===== config.mk =====
export PLATFORM = asap7
export DESIGN_NAME = piso_stream
export DESIGN_NICKNAME = d
export VERILOG_FILES = /design/src/rtl/piso_pkg.sv /design/src/rtl/piso_hold_buf.sv /design/src/rtl/piso_stream.sv
export SDC_FILE = /design/constraint.sdc
export NUM_CORES = 1
export LEC_CHECK = 0
export BUFFER_PORTS_ARGS = -buffer_cell BUFx2_ASAP7_75t_R
export CAP_MARGIN = 10
export CORE_AREA = 1 1 6.3 7.8
export CORNER = BC
export CTS_CLUSTER_SIZE = 12
export DETAILED_ROUTE_END_ITERATION = 16
export DIE_AREA = 0 0 7.3 8.8
export MAX_ROUTING_LAYER = M5
export PLACE_DENSITY = 0.74
export SYNTH_ARGS = -nofsm -noshare
export SYNTH_HDL_FRONTEND = slang
export SYNTH_SLANG_ARGS = --single-unit
export TNS_END_PERCENT = 5

===== constraint.sdc =====
# times in ps, capacitances in fF
create_clock -name clk -period 190 [get_ports clk]
set_input_delay 38 -clock clk [delete_from_list [all_inputs] [get_ports clk]]
set_output_delay 38 -clock clk [all_outputs]
set_load 5 [all_outputs]

===== src/rtl/piso_pkg.sv =====
// Shared types and sizing helpers for the parallel-in/serial-out streamer.
package piso_pkg;

    typedef enum logic {
        IDLE  = 1'b0,
        SHIFT = 1'b1
    } piso_state_e;

    function automatic int piso_cnt_w(input int width);
        return (width <= 2) ? 1 : $clog2(width);
    endfunction

endpackage


===== src/rtl/piso_hold_buf.sv =====
// One-word holding buffer: written on accept, emptied when the shifter takes the word.
module piso_hold_buf #(
    parameter int WIDTH = 8
) (
    input  logic             clk,
    input  logic             rst_n,
    input  logic             wr_i,
    input  logic [WIDTH-1:0] data_i,
    input  logic             clr_i,
    output logic             full_o,
    output logic [WIDTH-1:0] data_o,
    output logic             ready_o
);

    logic             full_q;
    logic [WIDTH-1:0] data_q;

    // A write can only happen while empty, so it never races the clear.
    always_ff @(posedge clk or negedge rst_n) begin
        if (!rst_n) begin
            full_q <= 1'b0;
            data_q <= '0;
        end else if (wr_i && !full_q) begin
            full_q <= 1'b1;
            data_q <= data_i;
        end else if (clr_i) begin
            full_q <= 1'b0;
        end
    end

    assign full_o  = full_q;
    assign data_o  = data_q;
    assign ready_o = !full_q;

endmodule


===== src/rtl/piso_stream.sv =====
// Serialises buffered WIDTH-bit words, reloading gaplessly when the next word is waiting.
module piso_stream
    import piso_pkg::*;
#(
    parameter int   WIDTH      = 8,
    parameter bit   LSB_FIRST  = 1'b0,
    parameter logic IDLE_LEVEL = 1'b0
) (
    input  logic             clk,
    input  logic             reset,
    input  logic             load_valid,
    output logic             load_ready,
    input  logic [WIDTH-1:0] parallel_in,
    input  logic             shift_en,
    output logic             serial_out,
    output logic             serial_valid,
    output logic             frame_start,
    output logic             frame_end,
    output logic             busy
);

    localparam int             CW   = piso_cnt_w(WIDTH);
    localparam logic [CW-1:0] LAST = CW'(WIDTH - 1);

    piso_state_e      state_q;
    logic [WIDTH-1:0] shift_q;
    logic [CW-1:0]    cnt_q;

    logic             hold_full;
    logic [WIDTH-1:0] hold_data;
    logic             hold_clr;
    logic             last_bit;
    logic [WIDTH-1:0] shifted;

    assign last_bit = (state_q == SHIFT) && shift_en && (cnt_q == LAST);
    assign hold_clr = hold_full && ((state_q == IDLE) || last_bit);
    assign shifted  = LSB_FIRST ? {1'b0, shift_q[WIDTH-1:1]}
                                : {shift_q[WIDTH-2:0], 1'b0};

    piso_hold_buf #(.WIDTH(WIDTH)) u_hold (
        .clk     (clk),
        .rst_n   (reset),
        .wr_i    (load_valid && load_ready),
        .data_i  (parallel_in),
        .clr_i   (hold_clr),
        .full_o  (hold_full),
        .data_o  (hold_data),
        .ready_o (load_ready)
    );

    always_ff @(posedge clk or negedge reset) begin
        if (!reset) begin
            state_q <= IDLE;
            shift_q <= '0;
            cnt_q   <= '0;
        end else begin
            case (state_q)
                IDLE: begin
                    // Transfer from the buffer does not wait for a bit-rate enable.
                    if (hold_full) begin
                        shift_q <= hold_data;
                        cnt_q   <= '0;
                        state_q <= SHIFT;
                    end
                end
                SHIFT: begin
                    if (shift_en) begin
                        if (cnt_q == LAST) begin
                            if (hold_full) begin
                                shift_q <= hold_data;
                                cnt_q   <= '0;
                            end else begin
                                state_q <= IDLE;
                            end
                        end else begin
                            shift_q <= shifted;
                            cnt_q   <= cnt_q + 1'b1;
                        end
                    end
                end
                default: state_q <= IDLE;
            endcase
        end
    end

    assign serial_valid = (state_q == SHIFT);
    assign serial_out   = serial_valid ? (LSB_FIRST ? shift_q[0] : shift_q[WIDTH-1])
                                       : IDLE_LEVEL;
    assign frame_start  = serial_valid && (cnt_q == '0);
    assign frame_end    = serial_valid && (cnt_q == LAST);
    assign busy         = serial_valid || hold_full;

endmodule


Word level (Yosys, flattened, before mapping)
Index checks and enable logic that the tools add are counted.
Storage, ports and cells
  flip-flop bits (word level): 21
  bits in latches: 0
  RAM bits: 0
  bits in read-only memories: 0
  memories: 0
Cells by class
  $add $sub $neg: 1
  multipliers: 0
  divide/modulo/power cells: 0
  order comparisons: 0
  equality and inequality tests: 2
  shift operators: 0
  mux-type cells: 15
  bitwise operators: 1
  reductions and logical operators: 12
Operator list (count)
  $mux W8: 3
  $pmux W8 S2: 1
  $mux W3: 3
  $logic_and A1 B1 Y1: 7
  $mux W1: 6
  $pmux W3 S2: 1
  $add A3 B1 Y3 const B: 1
  $eq A3 B3 Y1 const B: 1
  $logic_not A3 Y1: 1
  $logic_or A1 B1 Y1: 2
  $ne A2 B2 Y1 const B: 1
  $pmux W1 S2: 1
  $reduce_bool A2 Y1: 1
  $logic_not A1 Y1: 1
  $not A1 Y1: 1

Logic depth before layout (Yosys ltp)
Gate-level depths: netlist of the first run.
  depth in word-level cells: 6
  depth in mapped cells: 7
  gate-level depth less buffers: 4

Cells and area by module
Synthesis of the first run repeated with hierarchy kept, for this count alone.
Unflattened totals
  cells, all modules: 118
  area, all modules: 18.006 um^2
Modules (own cells, without submodules)
  piso_stream: times used 1, cells each 78, area each 11.693 um^2
  piso_hold_buf: times used 1, cells each 40, area each 6.313 um^2

Worst setup path after synthesis of the first run
Ideal clock, no wire load.
  path type: register -> register
  from: reg u_hold.full_q, in the netlist u_hold.full_o
  to: reg u_hold.data_q[0], in the netlist u_hold.data_o[0]
  setup time: 14.7 ps
  arrival time: 168.1 ps
  data required time: 175.3 ps
  setup slack: 7.2 ps
  cell stages (with the launch flop): 5
  path buffers: 2
  path through: DFFASRHQNx1 -> BUFx2 -> NAND2x1 -> BUFx2 -> OA21x2
Between the ends
  cells in the longest elaborated chain, start to end: 3
Ends and longest elaborated chain
  from (decl): RTL line piso_hold_buf.sv:15  | logic full_q;
  from (signal assigned): RTL line piso_hold_buf.sv:21  | full_q <= 1'b0;
  from (signal assigned): RTL line piso_hold_buf.sv:24  | full_q <= 1'b1;
  from (signal assigned): RTL line piso_hold_buf.sv:27  | full_q <= 1'b0;
  $logic_not A1 Y1 (*): RTL line piso_hold_buf.sv:23, piso_hold_buf.sv:33
  $logic_and A1 B1 Y1: RTL line piso_stream.sv:43  | .wr_i (load_valid && load_ready),
  $logic_and A1 B1 Y1 (*): RTL line piso_hold_buf.sv:23  | end else if (wr_i && !full_q) begin
  to (signal assigned): RTL line piso_hold_buf.sv:25  | data_q <= data_i;
  to (decl): RTL line piso_hold_buf.sv:16  | logic [WIDTH-1:0] data_q;
Mark *: on every way between the ends. The rest lies on a longest branch, timed or not.
A chain may end at the register's enable or synchronous reset.

Worst setup path after layout of the first run
  from: reg state_q, in the netlist serial_valid
  to: out frame_start
Between the ends
  cells in the longest elaborated chain, start to end: 1
Ends and longest elaborated chain
  from (decl): RTL line piso_stream.sv:25  | piso_state_e state_q;
  from (signal assigned): RTL line piso_stream.sv:53  | state_q <= IDLE;
  from (signal assigned): RTL line piso_stream.sv:63  | state_q <= SHIFT;
  from (signal assigned): RTL line piso_stream.sv:73  | state_q <= IDLE;
  $logic_and A1 B1 Y1: RTL line piso_stream.sv:89  | assign frame_start = serial_valid && (cnt_q == '0);
  to (decl): RTL line piso_stream.sv:17  | output logic frame_start,
Every way passes these cells.

==> results of run 1 <==
worst max-delay path: cells and delay by family, from the launching register on:
family,cells,cell delay (ps)
buf+inv,3,43
flops,1,46
simple gates,1,22
power by group:
group / leakage [nW] / switching (W) / internal, W
sequential: 2.57 / 0.0000624 / 0.000293
combinational: 6.45 / 0.000235 / 0.000235
clock: 0.359 / 0.0000523 / 0.0000571
cell usage after synthesis, drive strengths merged:
cell type,n
DFFASRHQN,21
NAND2,12
OA21,10
AO22,7
BUF,7
AOI21,6
OA211,6
INV,4
OAI21,4
NOR2,3
OR3,3
AO21,2
AO32,2
AND2,1
AND4,1
AOI22,1
OAI22,1
OR2,1
OR4,1
TIEHI,1
XNOR2,1
kinds of logic after synthesis:
| group | synth area share, % |
|---|---|
| AND/OR/NAND/NOR | 12.8 |
| XOR/XNOR | 1.02 |
| other | 0.278 |
| buffers and inverters | 6.76 |
| AO/OA/AOI/OAI | 28.6 |
| flip-flops | 50.6 |
state kept, by name, indices dropped and copies added, names as in the netlist:
name           flops
cnt_q              3
u_hold.data_o      8
shift_q            8
u_hold.full_o      1
serial_valid       1
area by class of cell:
class | instances | area (um^2) | area share, %
clock buffers | 4 | 0.452 | 2.27
inverters | 4 | 0.277 | 1.39
multi-input cells | 62 | 6.69 | 33.7
flip-flops and latches | 21 | 7.96 | 40.0
well taps | 48 | 1.40 | 7.04
tie cells | 21 | 0.919 | 4.62
repair buffers | 27 | 2.19 | 11.0
path summary, 6_finish.rpt:
kind,to,slack [ps]
max in group asynchronous,shift_q[5],168
worst min-delay path,cnt_q[1],8
worst max-delay path,frame_start,5
worst max register to register,shift_q[6],24
worst min register to register,shift_q[6],39
min in group clk,u_hold.data_o[3],14
metrics by stage:
stage	worst slack [ps]	utilization [%]	hold WS, ps	area (um^2)	instances
6_report	4.78	58.6	7.58	19.9	187
5_1_grt	0.0527	58.6	7.43	19.9	187
4_1_cts	0.126	58.3	8.56	19.8	186
3_5_place_dp	21.8	56.2	38.8	19.1	180
3_3_place_gp	25.3	56.2	38.1	19.1	180
2_1_floorplan	7.24	-	21.1	16.6	115
routing by layer:
| layer | wire (um) | vias to the layer above | part of all wire, % | global-route usage [%] |
|---|---|---|---|---|
| M7 | 0 | - | 0 | - |
| M6 | 0 | 0 | 0 | - |
| M5 | 12 | 0 | 4.8 | 2.48 |
| M4 | 14 | 14 | 5.6 | 1.55 |
| M3 | 132 | 42 | 53 | 11.1 |
| M2 | 88 | 571 | 35 | 11.0 |
| M1 | - | 404 | - | - |
repair_timing:
action,4_1_cts,5_1_grt
setup buffers,2,1
gates resized for setup,1,1
setup endpoints to repair,3,2
pin swaps,0,1
==> flow_summary.json, run 1 <==
{
  "ant_nets": 0,
  "numClockSinks": 21,
  "antenna_cells": 0,
  "p_total_w": 0.000936,
  "core_area_um2": 33.9,
  "total_leakage_power_nw": 9.38,
  "placement.io_buffers": 17,
  "die_w_um": 7.30,
  "die_area_um2": 64.2,
  "status": "complete, no violations",
  "cp-end-kind": "output pin",
  "place.detailed.hpwl_um": 200,
  "synth_area_per_cell_um2": 0.166,
  "worstMarginPinSlew_ps": 65.4,
  "synth_area_leaders": "DFFASRHQNx1, OA21x2, NAND2x1",
  "cts_root_buf": "BUFx2",
  "worst_ir_drop_vdd_uv": 14100,
  "arrival_ps": 147,
  "worstSetupStartpoint": "serial_valid",
  "routed_wl_um": 248,
  "clockBufferDepth": 2,
  "r2r-start": "cnt_q[1]",
  "cts_tree": "built",
  "insertion_delay_ps": 35,
  "skew_ps": 3.17,
  "cellPowerDensity_nw_per_um2": 47000,
  "num_vias": 1031,
  "fill_cells": 196,
  "required_ps": 152,
  "critPathKind": "register to output pin",
  "netlist.top_cell.by_area": "DFFASRHQNx1",
  "setup_tns_ps": 0,
  "ctsHtreeMaxLevel": 1,
  "numCtsBuffers": 3,
  "synth.distinct_cells": 26,
  "finalSetupViolCount": 0,
  "initial_core_util_pct": 46.4,
  "max_stage_delay_ps": 46,
  "layout-area-overhead-vs-synth_pct": 26.3,
  "netlist_instances": 95,
  "slowest_stage": "DFFASRHQNx1",
  "synth_top_area_share_pct": 50.6,
  "max_cap_violations": 0,
  "worstPathCellList": "BUFx6f, INVx8, AND4x1, BUFx3",
  "cp-start-kind": "register",
  "cp_max_fo": 13,
  "drtIter0Drc": 23,
  "grt_pass1_wl_um": 441,
  "dr.pass1.iters": 2,
  "track_usage_pct": 6.97,
  "clk_pin_slew_ps": 26,
  "finalCriticalPeriod_ps": 185,
  "row_count": 24,
  "vias_per_cell": 5.51,
  "yosysWarnings": 1,
  "ys_seq_area_share_pct": 50.6,
  "drc": 0,
  "io_pins": 18,
  "grt_pass1_vias": 1016,
  "syn_area_um2": 15.7,
  "layout_common_cells": "DFFASRHQNx1, TIEHIx1, BUFx2, NAND2x1",
  "gp_congestion": 0.517,
  "rr_worst_depth": 6,
  "maxSlewViolCount": 0,
  "hold_violations": 0,
  "wl_per_cell_um": 1.33,
  "grt-ovfl-total": 0,
  "drive_gt1_share_pct": 38.1,
  "grt_max_degree": 22,
  "holdBufCountCts": 0,
  "die_height_um": 8.80,
  "hp-class": "primary input to async pin",
  "synth_seq_cells": 21,
  "fin_crit_sh_pct": 97.5,
  "slew_headroom_pct": 79.6,
  "layout.nets": 152,
  "fmax_mhz": 5400,
  "grt_setup_unrepaired": "no"
}
Power figures use the tool's default switching activity.
==> run 2, diff against run 1 <==
--- a/config.mk
+++ b/config.mk
@@ -5,15 +5,16 @@
 export SDC_FILE = /design/constraint.sdc
 export NUM_CORES = 1
 export LEC_CHECK = 0
+export ABC_AREA = 1
 export BUFFER_PORTS_ARGS = -buffer_cell BUFx2_ASAP7_75t_R
 export CAP_MARGIN = 10
-export CORE_AREA = 1 1 6.3 7.8
+export CORE_AREA = 1 1 6.6 8.2
 export CORNER = BC
 export CTS_CLUSTER_SIZE = 12
 export DETAILED_ROUTE_END_ITERATION = 16
-export DIE_AREA = 0 0 7.3 8.8
+export DIE_AREA = 0 0 7.6 9.2
 export MAX_ROUTING_LAYER = M5
-export PLACE_DENSITY = 0.74
+export PLACE_DENSITY = 0.73
 export SYNTH_ARGS = -nofsm -noshare
 export SYNTH_HDL_FRONTEND = slang
 export SYNTH_SLANG_ARGS = --single-unit
==> flow_summary.json, run 2 <==
{
  "skew_ps": 2.18,
  "synth-async-reset-ratio_pct": 100,
  "layout_common_cells": "NAND2x1, DFFASRHQNx1, TIEHIx1, BUFx2, INVx1",
  "yosysMostFrequentCell": "NAND2x1",
  "grt-ovfl-total": 0,
  "initial_core_util_pct": 44.8,
  "clockBufferDepth": 2,
  "grt_pass1_wl_um": 479,
  "status": "complete, no violations",
  "cts_tree": "built",
  "yosys-top-cells-count": "NAND2x1, DFFASRHQNx1, INVx1",
  "fmax_mhz": 5300,
  "finalSetupViolCount": 0,
  "placement.io_buffers": 17,
  "routed_wl_um": 279,
  "clk_pin_slew_ps": 27,
  "ctsHtreeMaxLevel": 1,
  "max_cap_violations": 0,
  "track_usage_pct": 6.63,
  "cts_root_buf": "BUFx2",
  "gp_congestion": 0.503,
  "slew_headroom_pct": 79.4,
  "cellPowerDensity_nw_per_um2": 37400,
  "slowest_stage": "DFFASRHQNx1",
  "fin_cells": 222,
  "io_pins": 18,
  "grt_pass1_vias": 1137,
  "maxSlewViolCount": 0,
  "design_area_um2": 21.7,
  "synth_area_leaders": "DFFASRHQNx1, NAND2x1, OAI21x1",
  "insertion_delay_ps": 34,
  "crit_family": "flip-flops",
  "worstPathCellList": "BUFx3, AND4x1, BUFx3",
  "fin_crit_sh_pct": 99.3,
  "synth_top_area_share_pct": 45.5,
  "cp-end-kind": "output pin",
  "cp_max_fo": 3,
  "synth_ff_type": "DFFASRHQNx1",
  "layout-area-overhead-vs-synth_pct": 23.9,
  "synth.distinct_cells": 22,
  "numCtsBuffers": 3,
  "core_area_um2": 39.0,
  "netlist_instances": 125,
  "netlist.top_cell.by_area": "DFFASRHQNx1",
  "syn_area_um2": 17.5,
  "hp-class": "primary input to async pin",
  "drtIter0Drc": 8,
  "synth_seq_cells": 21,
  "path_buf_inv": 2,
  "grt_setup_unrepaired": "yes",
  "worstMarginPinSlew_ps": 65.9,
  "drc": 0,
  "place_area_um2": 21.0,
  "numClockSinks": 21,
  "num_vias": 1135,
  "required_ps": 152,
  "dr.pass1.iters": 2,
  "final_common_cell": "NAND2x1",
  "critPathKind": "register to output pin",
  "cp-start-kind": "register",
  "max_stage_delay_ps": 57,
  "row_count": 26,
  "dp.cells": 213,
  "die_height_um": 9.20,
  "cp_common_cell": "BUFx3",
  "setup_tns_ps": 0,
  "ys_seq_area_share_pct": 45.5,
  "hold_violations": 0,
  "drive_gt1_share_pct": 23.5,
  "die_area_um2": 69.9,
  "vias_per_cell": 5.11,
  "arrival_ps": 151,
  "total_leakage_power_nw": 9.88,
  "wl_per_cell_um": 1.26,
  "place.detailed.hpwl_um": 204,
  "p_total_w": 0.000811,
  "ant_nets": 0,
  "grt_max_degree": 22,
  "finalCriticalPeriod_ps": 189,
  "holdBufCountCts": 0,
  "yosysWarnings": 1,
  "antenna_cells": 0,
  "worst_ir_drop_vdd_uv": 12800,
  "finish.utilization_pct": 55.6,
  "die_w_um": 7.60,
  "layout.nets": 183,
  "synth_area_per_cell_um2": 0.140
}
[run 2: per-stage QoR]
stage | setup slack [ps] | hold WS (ps)
floorplan | 29.3 | 21.1
detailed placement | 17.0 | 47.3
global route | -2.18 | 8.57
global placement | 22.1 | 47.1
finish | 1.26 | 8.15
CTS | 2.07 | 9.27
[run 2: worst paths after layout]
path / end / depth (start not counted) / slack, ps / from
min in group clk: u_hold.data_o[3] / 2 / 13 / parallel_in[3]
max in group asynchronous: cnt_q[1] / 1 / 167 / reset
min reg2reg: shift_q[0] / 1 / 47 / u_hold.data_o[0]
min: u_hold.data_o[5] / 1 / 8 / reset
max: frame_start / 3 / 1 / cnt_q[0]
max reg2reg: shift_q[5] / 6 / 8 / serial_valid
[run 2: power by group]
part           internal [W]  switching [W]
logic              0.000173       0.000235
clock network     0.0000283      0.0000508
registers          0.000262      0.0000624
[run 2: metal layers]
layer  global-route usage (%)  wire, um  share of wire [%]
M3                       11.5       156                 56
M6                          -         0                  0
M7                          -         0                  0
M5                       1.57         9                3.2
M4                       1.12        10                3.6
M2                       10.4       104                 37
[run 2: cell type report]
class	count	area [um^2]
fillers	212	17.4
inverters	18	0.846
flip-flops and latches	21	7.96
multi-input cells	80	8.06
well taps	52	1.52
tie cells	21	0.919
repair buffers	26	2.10
clock buffers	4	0.292
[run 2: cell families after synthesis]
kind of cell	count (synthesis)	synth area share (%)
AND/OR/NAND/NOR	46	24.8
other	1	0.250
flip-flops	21	45.5
AO/OA/AOI/OAI	34	21.2
buffers and inverters	23	8.24
[run 2: what timing repair did]
item	in CTS	in global routing
setup buffers	5	0
endpoints found under the setup margin	3	1
gates resized for setup	1	0
pin swaps	1	0
